[src/rtl/control_sequencer.sv]
// Five-step microcode sequencer for a bus-based 8-bit CPU; controls are combinational from step/opcode/flags (0 cycles).
// No backpressure: the step counter advances every clock until HLT freezes it, and only reset clears it.
module control_sequencer (
    input  logic       clk,
    input  logic       rst_n,
    input  logic [3:0] opcode,
    input  logic       carry_flag,
    input  logic       zero_flag,
    output logic       pc_out,
    output logic       count_en,
    output logic       jump,
    output logic       mar_in,
    output logic       ram_out,
    output logic       ram_in,
    output logic       ir_in,
    output logic       ir_out,
    output logic       a_in,
    output logic       a_out,
    output logic       b_in,
    output logic       alu_out,
    output logic       alu_sub,
    output logic       flags_in,
    output logic       out_in,
    output logic       halt,
    output logic [2:0] step
);

    typedef enum logic [2:0] {
        T0 = 3'd0,
        T1 = 3'd1,
        T2 = 3'd2,
        T3 = 3'd3,
        T4 = 3'd4
    } step_e;

    localparam logic [3:0] OP_LDA = 4'b0001;
    localparam logic [3:0] OP_ADD = 4'b0010;
    localparam logic [3:0] OP_SUB = 4'b0011;
    localparam logic [3:0] OP_STA = 4'b0100;
    localparam logic [3:0] OP_LDI = 4'b0101;
    localparam logic [3:0] OP_JMP = 4'b0110;
    localparam logic [3:0] OP_JC  = 4'b0111;
    localparam logic [3:0] OP_JZ  = 4'b1000;
    localparam logic [3:0] OP_OUT = 4'b1110;
    localparam logic [3:0] OP_HLT = 4'b1111;

    step_e step_q, step_d;
    logic  halted_q, halted_d;

    always_ff @(posedge clk or negedge rst_n) begin
        if (!rst_n) begin
            step_q   <= T0;
            halted_q <= 1'b0;
        end else begin
            step_q   <= step_d;
            halted_q <= halted_d;
        end
    end

    // HLT latches on the edge ending T2, so the frozen step value is T3.
    always_comb begin
        step_d   = step_q;
        halted_d = halted_q;
        if (!halted_q) begin
            case (step_q)
                T0:      step_d = T1;
                T1:      step_d = T2;
                T2:      step_d = T3;
                T3:      step_d = T4;
                default: step_d = T0;
            endcase
            if (step_q == T2 && opcode == OP_HLT) begin
                halted_d = 1'b1;
            end
        end
    end

    assign step = step_q;

    always_comb begin
        pc_out   = 1'b0;
        count_en = 1'b0;
        jump     = 1'b0;
        mar_in   = 1'b0;
        ram_out  = 1'b0;
        ram_in   = 1'b0;
        ir_in    = 1'b0;
        ir_out   = 1'b0;
        a_in     = 1'b0;
        a_out    = 1'b0;
        b_in     = 1'b0;
        alu_out  = 1'b0;
        alu_sub  = 1'b0;
        flags_in = 1'b0;
        out_in   = 1'b0;
        halt     = 1'b0;
        // Gating on rst_n keeps every control low during reset without waiting for a clock.
        if (rst_n && halted_q) begin
            halt = 1'b1;
        end else if (rst_n) begin
            case (step_q)
                T0: begin
                    pc_out = 1'b1;
                    mar_in = 1'b1;
                end
                T1: begin
                    ram_out  = 1'b1;
                    ir_in    = 1'b1;
                    count_en = 1'b1;
                end
                T2: begin
                    case (opcode)
                        OP_LDA, OP_ADD, OP_SUB, OP_STA: begin
                            ir_out = 1'b1;
                            mar_in = 1'b1;
                        end
                        OP_LDI: begin
                            ir_out = 1'b1;
                            a_in   = 1'b1;
                        end
                        OP_JMP: begin
                            ir_out = 1'b1;
                            jump   = 1'b1;
                        end
                        OP_JC: begin
                            ir_out = carry_flag;
                            jump   = carry_flag;
                        end
                        OP_JZ: begin
                            ir_out = zero_flag;
                            jump   = zero_flag;
                        end
                        OP_OUT: begin
                            a_out  = 1'b1;
                            out_in = 1'b1;
                        end
                        OP_HLT:  halt = 1'b1;
                        default: ;
                    endcase
                end
                T3: begin
                    case (opcode)
                        OP_LDA: begin
                            ram_out = 1'b1;
                            a_in    = 1'b1;
                        end
                        OP_ADD, OP_SUB: begin
                            ram_out = 1'b1;
                            b_in    = 1'b1;
                        end
                        OP_STA: begin
                            a_out  = 1'b1;
                            ram_in = 1'b1;
                        end
                        default: ;
                    endcase
                end
                T4: begin
                    if (opcode == OP_ADD || opcode == OP_SUB) begin
                        alu_out  = 1'b1;
                        a_in     = 1'b1;
                        flags_in = 1'b1;
                        alu_sub  = (opcode == OP_SUB);
                    end
                end
                default: ;
            endcase
        end
    end

endmodule

[config.mk]
export PLATFORM = asap7
export DESIGN_NAME = control_sequencer
export DESIGN_NICKNAME = d
export VERILOG_FILES = /design/src/rtl/control_sequencer.sv
export SDC_FILE = /design/constraint.sdc
export NUM_CORES = 1
export LEC_CHECK = 0
export ABC_AREA = 1
export BUFFER_PORTS_ARGS = -buffer_cell BUFx2_ASAP7_75t_R
export CAP_MARGIN = 10
export CORE_MARGIN = 2
export CORE_UTILIZATION = 41
export CORNER = BC
export DETAILED_ROUTE_END_ITERATION = 6
export GPL_ROUTABILITY_DRIVEN = 0
export HOLD_SLACK_MARGIN = 10.0
export PLACE_DENSITY = 0.69
export SYNTH_ARGS = -nofsm -noshare
export SYNTH_HDL_FRONTEND = slang
export SYNTH_SLANG_ARGS = --single-unit
[constraint.sdc]
# times in ps, capacitances in fF
create_clock -name clk -period 310 [get_ports clk]
set_input_delay 46.5 -clock clk [delete_from_list [all_inputs] [get_ports clk]]
set_output_delay 46.5 -clock clk [all_outputs]
set_load 10 [all_outputs]
; After elaboration in Yosys (flattened, before gate mapping)
; Cells that the tools add are included.
[totals]
ff_bits = 4
input_bits = 8
out_inout_bits = 19
word_cells = 81
[op_classes]
eq_ne = 14
muxes = 57
n_reduce_logical = 8
[op_table]
columns = op, count
row1 = 2-to-1 mux 1 bit, 50
row2 = "equality test 4 x 3 -> 1 bit, second input constant", 4
row3 = "equality test 4 bit, second input constant", 3
row4 = case mux 3 bit (4 select lines), 1
row5 = case mux 1 bit (3 select lines), 3
row6 = "equality test 4 x 2 -> 1 bit, second input constant", 2
row7 = "equality test 3 x 2 -> 1 bit, second input constant", 2
row8 = case mux 1 bit (2 select lines), 3
row9 = OR reduction 6 bit, 1
row10 = "equality test 4 x 1 -> 1 bit, second input constant", 1
row11 = OR reduction 4 bit, 1
row12 = "equality test 3 x 1 -> 1 bit, second input constant", 1
row13 = "equality test 3 bit, second input constant", 1
row14 = zero test 3 bit, 1
row15 = OR reduction 3 bit, 1
row16 = logical AND 1 bit, 2
row17 = OR reduction 2 bit, 1
row18 = logical OR 1 bit, 1

; Logic depth before layout (Yosys ltp)
; Gate-level depths: netlist of run 1.
[logic_depth]
word_depth = 6
ltp_mapped = 6

; Worst setup path before layout of run 1
; OpenSTA, ideal clock, no wires.
[synth_path]
path_kind = reg-to-output
from = register step_q[2], in the netlist step[2]
to = output port flags_in
arrival_time_ps = 187.0
path_slack_ps = 76.5
path_stages_with_launch = 6
cell_sequence = DFFASRHQNx1 > INVx2 > NAND3x1 > NOR2x1 > AND2x2 > BUFx2
[synth_between]
elab_chain_len = 4
[synth_rtl]
columns = element, line
row1 = from (decl), 47  ; step_e step_q, step_d;
row2 = from (signal assigned), 55  ; step_q <= step_d;
row3 = equality test 3 bit, -
row4 = 2-to-1 mux 1 bit (3 in a row), -
row5 = to (decl), 22  ; output logic flags_in,
; No other way between the ends.

; Final worst setup path of run 1
[layout_path]
from = register halted_q
to = output port a_out
[layout_between]
elab_chain_len = 2
[layout_rtl]
columns = element, line
row1 = from (decl), 48  ; logic halted_q, halted_d;
row2 = from (signal assigned), 56  ; halted_q <= halted_d;
row3 = logical AND 1 bit, 98  ; if (rst_n && halted_q) begin
row4 = 2-to-1 mux 1 bit, 98
row5 = to (decl), 18  ; output logic a_out,
; No other way between the ends.

==> results of run 1 <==
==> kinds of logic after synthesis <==
| family | Yosys count |
|---|---|
| flip-flops | 4 |
| other | 1 |
| AND/OR/NAND/NOR | 44 |
| buffers and inverters | 18 |
| AO/OA/AOI/OAI | 12 |
==> area by class of cell <==
| class | instances | area [um^2] | area share |
|---|---|---|---|
| Multi-Input combinational cell | 56 | 6.138 | 0.5210 |
| Timing Repair Buffer | 26 | 1.895 | 0.1609 |
| Sequential cell | 4 | 1.516 | 0.1287 |
| Tap cell | 32 | 0.9331 | 0.07921 |
| Inverter | 15 | 0.9040 | 0.07673 |
| Clock buffer | 3 | 0.2187 | 0.01856 |
| Tie cell | 4 | 0.1750 | 0.01485 |
==> registers in the layout, summed over array words and instances, names as in the netlist <==
signal,cells
step,3
halted_q,1
==> metal layers <==
metal	vias to the layer above	wire length, um	part of all wire	track usage
M1	297	-	-	-
M2	352	81	0.42	0.07216
M3	39	88	0.45	0.06184
M4	14	15	0.077	0.01555
M5	0	10	0.051	0.01303
M6	0	0	0	0
M7	-	0	0	0
==> worst register-to-register path, delay by kind of cell (launching register included) <==
family | cells | stage delay, ps
flops | 1 | 61
buf+inv | 1 | 15
simple gates | 4 | 49
==> worst paths after layout <==
path                             to      from  cells after the start
max                           a_out  halted_q                      5
min reg2reg                 step[1]   step[1]                      1
min in group clk            step[1]   step[1]                      1
min                        halted_q     rst_n                      1
max in group asynchronous   step[0]     rst_n                      1
max reg2reg                halted_q   step[1]                      5
==> power breakdown <==
part	switching, mW	internal [mW]	total, mW
Combinational	0.00939	0.00429	0.0137
Clock	0.00746	0.0127	0.0202
Sequential	0	0.0121	0.0121
==> cells in the final DEF, fill, tap and decap left out <==
master / n
AND2x2: 4
AND3x1: 4
AND4x1: 1
AO21x1: 3
AOI21x1: 4
AOI22x1: 1
BUFx2: 29
DFFASRHQNx1: 4
INVx1: 9
INVx2: 3
INVx5: 1
INVx6: 2
NAND2x1: 12
NAND2x2: 4
NAND3x1: 2
NAND3x2: 1
NOR2x1: 10
NOR2x2: 3
NOR3x1: 2
OAI21x1: 4
OR4x2: 1
TIEHIx1: 4
==> Yosys cell counts <==
master,instances
TIEHIx1,1
BUFx2,2
INVx2,3
NOR2x1,10
AND2x2,4
NOR2x2,3
AOI21x1,4
AOI22x1,1
OR4x2,1
AND3x1,4
INVx1,9
INVx6,2
DFFASRHQNx1,4
OAI21x1,4
NOR3x1,2
NAND2x2,4
NAND3x1,2
AND4x1,1
NAND2x1,12
BUFx6f,1
NAND3x2,1
AO21x1,3
INVx5,1
==> stage by stage <==
step	hold WS [ps]	setup WS, ps	total power, mW
after floorplan	29.60	76.53	0.02091
after CTS	18.78	72.25	0.04615
final	18.65	72.94	0.04598
after detailed placement	50.43	99.62	0.02598
after global routing	18.62	64.96	0.04786
after global placement	50.15	101.4	0.02588
==> impl_metrics.json, run 1 <==
{
  "fmax_mhz": 4218,
  "skew_ps": 0.7883,
  "synth_cell_type_count": 23,
  "yosys.area_share.adder": 0,
  "viasPerCell": 5.014,
  "path_delay_family": "flip-flops",
  "grt_max_degree": 8,
  "synthXorXnorAreaFrac": 0,
  "post-cts-setup-buffer-count": 0,
  "grt_pass1_vias": 718,
  "ant_nets": 0,
  "layout_min_cycle_time_ps": 237.1,
  "wl_per_cell_um": 1.393,
  "cts_resized": 0,
  "max_cap_violations": 0,
  "start_util": 0.4485,
  "p_leak_nw": 6.914,
  "setup_tns_ps": 0,
  "dp_cells": 137,
  "drc": 0,
  "place_area_um2": 11.56,
  "hold_viol": 0,
  "slew_headroom": 0.8019,
  "run_status": "complete, no violations",
  "die-height_um": 8.657,
  "fin_nets": 118,
  "io_pins": 27,
  "yosysSeqAreaShare": 0.1705,
  "clock_latency_ps": 25,
  "timing.final.crit_share": 0.7647,
  "grt_pass1_wl_um": 337,
  "crit_chain": "NAND2x2, NOR2x2, NAND2x1, OAI21x1, BUFx2",
  "cts_root_buffer": "BUFx2",
  "path_clk_slew_ps": 7,
  "drive_above_1_share": 0.4444,
  "synth_compound_area_frac": 0.1508,
  "grt_usage": 0.03334,
  "synth_area_leaders": "DFFASRHQNx1, NAND2x1, NOR2x1",
  "synth_warnings": 1,
  "crit_arrival_ps": 191,
  "stdcell_area_um2": 11.78,
  "firstDrtPassIters": 2,
  "num-fill-cells": 131,
  "slowest_stage": "DFFASRHQNx1",
  "final_core_util": 0.5941,
  "grt-ovfl-total": 0,
  "n_antenna_cell": 0,
  "wirelength_um": 195,
  "grt_setup_unrepaired": "no",
  "htreeDepth": 1,
  "setup-violations-final": 0,
  "rows": 16,
  "worstSetupPathType": "reg2out",
  "critPathLaunchType": "flop",
  "ys_ff_latch": 4,
  "tritoncts": "done",
  "cts_hold_buf": 0,
  "hpwl_um": 180.9,
  "crit_buf_inv": 1,
  "r2r_slack_ps": 170,
  "crit_path_max_incr_delay_ps": 65,
  "drt_iter0_markers": 9,
  "syn_to_final_growth_pct": 32.46,
  "clock_sinks": 4,
  "core_um2": 19.83,
  "cp_data_required_time_ps": 264,
  "path_max_fanout": 7,
  "yosys.area_share.simple": 0.5393,
  "irDropWorstVdd_v": 0.0009999,
  "synth_top_area_frac": 0.1705,
  "die_x_um": 8.657,
  "fin_cells": 140,
  "worst_pin_slew_ps": 63.40,
  "cts_max_path_buffers": 2,
  "slew_violations": 0,
  "port-buffer-count": 26,
  "vias": 702,
  "cts_made_buffers": 3,
  "netlist_area_um2": 8.894,
  "syn_inst": 79,
  "p_per_area_nw_per_um2": 3903,
  "hp-class": "in2async",
  "synth_comb_area_leader": "simple AND/OR/NAND/NOR gates",
  "synth_area_leader_cell": "DFFASRHQNx1",
  "endpoint_kind": "output port",
  "avgSynthCellArea_um2": 0.1126,
  "die_area_um2": 74.94
}
Note: power is estimated with default switching activity, not from simulation.
==> inputs of run 2 (changes only) <==
--- a/config.mk
+++ b/config.mk
@@ -5,7 +5,7 @@
 export SDC_FILE = /design/constraint.sdc
 export NUM_CORES = 1
 export LEC_CHECK = 0
-export ABC_AREA = 1
+export ABC_AREA = 0
 export BUFFER_PORTS_ARGS = -buffer_cell BUFx2_ASAP7_75t_R
 export CAP_MARGIN = 10
 export CORE_MARGIN = 2
@@ -14,7 +14,7 @@
 export DETAILED_ROUTE_END_ITERATION = 6
 export GPL_ROUTABILITY_DRIVEN = 0
 export HOLD_SLACK_MARGIN = 10.0
-export PLACE_DENSITY = 0.69
+export PLACE_DENSITY = 0.72
 export SYNTH_ARGS = -nofsm -noshare
 export SYNTH_HDL_FRONTEND = slang
 export SYNTH_SLANG_ARGS = --single-unit
==> constraint.sdc (replaced) <==
# times in ps, capacitances in fF
create_clock -name clk -period 220 [get_ports clk]
set_input_delay 33 -clock clk [delete_from_list [all_inputs] [get_ports clk]]
set_output_delay 33 -clock clk [all_outputs]
set_load 10 [all_outputs]
==> impl_metrics.json, run 2 <==
{
  "run_status": "complete, no violations",
  "grt_pass1_wl_um": 323,
  "die-height_um": 8.233,
  "clock_power_share": 0.089,
  "power.switching_mw": 0.1720,
  "hp-class": "in2async",
  "hold_viol": 0,
  "rows": 15,
  "fin_ws_ps": 4.593,
  "combPwrFrac": 0.744,
  "setup-violations-final": 0,
  "grt-ovfl-total": 0,
  "endpoint_kind": "output port",
  "async_reset_ff_frac": 1.000,
  "p_leak_nw": 6.351,
  "dp_cells": 127,
  "timing.final.crit_share": 0.9791,
  "yosys.area_share.adder": 0,
  "yosysSeqAreaShare": 0.2063,
  "synthFlopType": "DFFASRHQNx1",
  "fmax_mhz": 4642,
  "p_seq_frac": 0.168,
  "timing.hold.ws_ps": 14.33,
  "yosys.area_share.simple": 0.4306,
  "syn_inst": 69,
  "place_ws_ps": 24.55,
  "layout_common_cells": "BUFx2, AND3x1, BUFx3, AO21x1",
  "die_x_um": 8.233,
  "cts_max_path_buffers": 2,
  "intPower_mw": 0.1515,
  "clock_sinks": 4,
  "path_clk_slew_ps": 7,
  "start_util": 0.4363,
  "wl_per_cell_um": 1.515,
  "io_pins": 27,
  "r2r_slack_ps": 92,
  "cts_root_buffer": "BUFx2",
  "vias": 750,
  "hpwl_um": 165.7,
  "cts_made_buffers": 3,
  "synth_area_leader_cell": "DFFASRHQNx1",
  "tritoncts": "done",
  "synth_warnings": 1,
  "synth_cell_type_count": 24,
  "clock_latency_ps": 25,
  "viasPerCell": 5.769,
  "grt_setup_unrepaired": "no",
  "synth_area_leaders": "DFFASRHQNx1, AND3x1, AO21x1",
  "wirelength_um": 197,
  "worst_pin_slew_ps": 36.45,
  "dr_wl_m4_um": 24,
  "grt_max_degree": 9,
  "firstDrtPassIters": 2,
  "m3WireLength_um": 87,
  "setup_tns_ps": 0,
  "path_max_fanout": 8,
  "ys_ff_latch": 4,
  "crit_arrival_ps": 182,
  "fin_cells": 130,
  "register_area_um2": 1.516,
  "p_per_area_nw_per_um2": 31030,
  "slew_headroom": 0.8861,
  "drc": 0,
  "layout_commonest_cell": "BUFx2",
  "num-fill-cells": 107,
  "syn_to_final_growth_pct": 41.87,
  "irDropWorstVdd_v": 0.009547,
  "critPathLaunchType": "flop",
  "p_sw_frac": 0.5316,
  "core_um2": 16.84,
  "post-cts-setup-buffer-count": 0,
  "largest_reg_flops": 3,
  "grt_pass1_vias": 673,
  "ant_nets": 0,
  "n_antenna_cell": 0,
  "synthXorXnorAreaFrac": 0.02183,
  "synth_common_cells": "AND3x1, AO21x1, INVx1, AND2x2",
  "htreeDepth": 1,
  "multi_input_area_um2": 4.870,
  "drive_above_1_share": 0.5700,
  "layout_min_cycle_time_ps": 215.4,
  "synth_compound_area_frac": 0.2103,
  "max_cap_violations": 0,
  "synth_top_area_frac": 0.2063,
  "grt_usage": 0.03635,
  "synth_comb_area_leader": "simple AND/OR/NAND/NOR gates",
  "slew_violations": 0,
  "worstSetupPathType": "reg2out",
  "port-buffer-count": 26,
  "fin_nets": 110,
  "cp_data_required_time_ps": 187,
  "wl_m2_um": 77,
  "netlist_area_um2": 7.348,
  "drt_iter0_markers": 23,
  "skew_ps": 0.9209,
  "die_area_um2": 67.78,
  "yosysMostFrequentCell": "AND3x1",
  "avgSynthCellArea_um2": 0.1065
}
[run 2: cells by family (layout without fill, tap and decap cells)]
kind of cell / Yosys count / after routing
other: 1 / 4
XOR/XNOR: 1 / 1
flip-flops: 4 / 4
AO/OA/AOI/OAI: 15 / 15
buffers and inverters: 14 / 42
AND/OR/NAND/NOR: 34 / 34
[run 2: area by class of cell]
type	count	area share
multi-input cells	50	0.4671
repair buffers	31	0.2280
flip-flops and latches	4	0.1455
well taps	30	0.08392
inverters	8	0.03776
clock buffers	3	0.02098
tie cells	4	0.01678
[run 2: per-layer routing]
layer / track usage / share of wire / vias to the layer above
M1: - / - / 300
M2: 0.07733 / 0.39 / 390
M3: 0.06658 / 0.44 / 49
M4: 0.02479 / 0.12 / 11
M5: 0.009186 / 0.036 / 0
M6: 0 / 0 / 0
M7: 0 / 0 / -
[run 2: what timing repair did]
item	CTS	global route
hold buffers	0	0
endpoints found under the setup margin	0	3
resized for setup	0	3
[run 2: per-stage QoR]
| step | power (mW) | instance area, um^2 | util |
|---|---|---|---|
| CTS | 0.3250 | 10.38 | 0.6165 |
| detailed placement | 0.2955 | 10.16 | 0.6035 |
| floorplan | 0.2493 | 7.494 | - |
| global placement | 0.2949 | 10.16 | 0.6035 |
| finish | 0.3235 | 10.42 | 0.6190 |
| global route | 0.3347 | 10.42 | 0.6190 |
[run 2: path summary, 6_finish.rpt]
kind                       startpoint       end  cells after the start
setup / recovery              step[2]      a_in                      6
hold / removal                  rst_n   step[1]                      2
setup reg to reg              step[0]  halted_q                      3
hold reg to reg               step[0]   step[0]                      2
max in group asynchronous       rst_n   step[0]                      2
min in group clk            opcode[3]  halted_q                      3
[run 2: critical path, stage by stage, from the launching register on]
cell         delay [ps]
DFFASRHQNx1          42
BUFx3                22
INVx2                 9
AND5x1               29
AO21x1               13
OA211x2              19
BUFx3                21
[run 2: power groups by stage]
stage | clock, mW | combinational, mW | sequential [mW]
2_1_floorplan | 0 | 0.190 | 0.0598
3_3_place_gp | 0 | 0.241 | 0.0541
3_5_place_dp | 0 | 0.241 | 0.0545
4_1_cts | 0.0289 | 0.242 | 0.0544
5_1_grt | 0.0300 | 0.250 | 0.0550
6_report | 0.0287 | 0.241 | 0.0542
==> inputs of run 3 (changes only) <==
--- a/config.mk
+++ b/config.mk
@@ -5,16 +5,16 @@
 export SDC_FILE = /design/constraint.sdc
 export NUM_CORES = 1
 export LEC_CHECK = 0
-export ABC_AREA = 0
+export ABC_AREA = 1
 export BUFFER_PORTS_ARGS = -buffer_cell BUFx2_ASAP7_75t_R
 export CAP_MARGIN = 10
 export CORE_MARGIN = 2
-export CORE_UTILIZATION = 41
+export CORE_UTILIZATION = 49
 export CORNER = BC
 export DETAILED_ROUTE_END_ITERATION = 6
 export GPL_ROUTABILITY_DRIVEN = 0
 export HOLD_SLACK_MARGIN = 10.0
-export PLACE_DENSITY = 0.72
+export PLACE_DENSITY = 0.8
 export SYNTH_ARGS = -nofsm -noshare
 export SYNTH_HDL_FRONTEND = slang
 export SYNTH_SLANG_ARGS = --single-unit
==> impl_metrics.json, run 3 (synthesis gave the netlist of run 1 again) <==
{
  "run_status": "complete, no violations",
  "p_leak_nw": 7.705,
  "die-height_um": 8.260,
  "irDropWorstVdd_v": 0.001192,
  "grt_pass1_vias": 722,
  "fmax_mhz": 4629,
  "drt_iter0_markers": 4,
  "grt-ovfl-total": 0,
  "p_per_area_nw_per_um2": 5325,
  "max_cap_violations": 0,
  "setup-violations-final": 0,
  "place_area_um2": 11.59,
  "cts_max_path_buffers": 2,
  "p_sw_frac": 0.3632,
  "cts_root_buffer": "BUFx2",
  "worstSetupPathType": "reg2out",
  "cp_data_required_time_ps": 187,
  "port-buffer-count": 26,
  "slew_headroom": 0.8426,
  "combPwrFrac": 0.301,
  "core_um2": 16.84,
  "grt_pass1_wl_um": 310,
  "htreeDepth": 1,
  "io_pins": 27,
  "start_util": 0.5281,
  "timing.final.crit_share": 0.9818,
  "largest_reg_flops": 3,
  "cts_made_buffers": 3,
  "timing.hold.ws_ps": 17.22,
  "hpwl_um": 171.2,
  "num-fill-cells": 111,
  "hold_viol": 0,
  "viasPerCell": 5.028,
  "stdcell_area_um2": 12.19,
  "fin_nets": 122,
  "endpoint_kind": "output port",
  "grt_max_degree": 7,
  "path_max_fanout": 4,
  "clock_power_share": 0.436,
  "wl_per_cell_um": 1.324,
  "finalPower_mw": 0.06491,
  "n_antenna_cell": 0,
  "fin_cells": 142,
  "die_x_um": 8.260,
  "intPower_mw": 0.04132,
  "setup_tns_ps": 0,
  "drive_above_1_share": 0.4643,
  "critPathLaunchType": "flop",
  "dp_cells": 136,
  "layout_commonest_cell": "BUFx2",
  "worst_pin_slew_ps": 50.37,
  "power.switching_mw": 0.02358,
  "skew_ps": 0.7842,
  "syn_to_final_growth_pct": 37.05,
  "drc": 0,
  "tritoncts": "done",
  "wirelength_um": 188,
  "crit_arrival_ps": 183,
  "ant_nets": 0,
  "layout_common_cells": "BUFx2, NAND2x1, NOR2x1, INVx1, BUFx3",
  "path_clk_slew_ps": 7,
  "clock_latency_ps": 25,
  "layout_min_cycle_time_ps": 216.0,
  "firstDrtPassIters": 2,
  "p_seq_frac": 0.263,
  "clock_sinks": 4,
  "die_area_um2": 68.23,
  "hp-class": "in2async",
  "rows": 15,
  "grt_usage": 0.03495,
  "vias": 714,
  "slew_violations": 0
}
-- run 3: routing by layer --
metal | up-vias | GRT usage | routed length, um | share of wire
M1 | 305 | - | - | -
M7 | - | 0 | 0 | 0
M5 | 0 | 0.01592 | 11 | 0.059
M6 | 0 | 0 | 0 | 0
M2 | 357 | 0.06949 | 70 | 0.37
M4 | 17 | 0.01572 | 17 | 0.090
M3 | 35 | 0.06886 | 89 | 0.47
-- run 3: what timing repair did --
item,in CTS,in global routing
endpoints found under the setup margin,0,7
hold buffers,1,0
endpoints found under the hold margin,4,0
setup buffers,0,2
resized for setup,0,5
-- run 3: final cells by class --
cell class,instances,area (um^2),share of cell area
Clock buffer,3,0.2187,0.01794
Timing Repair Buffer,30,2.362,0.1938
Tap cell,30,0.8748,0.07177
Inverter,15,0.9040,0.07416
Multi-Input combinational cell,56,6.138,0.5036
Tie cell,4,0.1750,0.01435
Sequential cell,4,1.516,0.1244
-- run 3: path summary, 6_finish.rpt --
path                       startpoint       end  slack, ps  cells after the start
max in group asynchronous       rst_n   step[1]        192                      2
min reg2reg                   step[1]   step[1]         54                      1
max reg2reg                   step[1]  halted_q         86                      5
max                           step[1]  flags_in          4                      5
min                             rst_n   step[0]         17                      2
min in group clk            opcode[3]  halted_q         42                      4
-- run 3: critical path, cell delays in order, from the launching register on --
cell and delay [ps]:
DFFASRHQNx1 59, BUFx3 23, NAND3x1 13, NOR2x1 16, AND2x2 20, BUFx2 25
-- run 3: per-stage QoR --
step,util,setup WS (ps)
detailed placement,0.6883,28.98
CTS,0.7056,2.071
global route,0.7238,-0.9013
global placement,0.6883,30.47
floorplan,-,0.03063
finish,0.7238,3.993
-- run 3: power by group through the flow --
stage / Clock [mW] / Sequential, mW / Combinational, mW
floorplan: 0 / 0.0173 / 0.0121
global placement: 0 / 0.0173 / 0.0191
detailed placement: 0 / 0.0173 / 0.0192
CTS: 0.0283 / 0.0171 / 0.0196
global route: 0.0299 / 0.0171 / 0.0205
finish: 0.0283 / 0.0171 / 0.0196
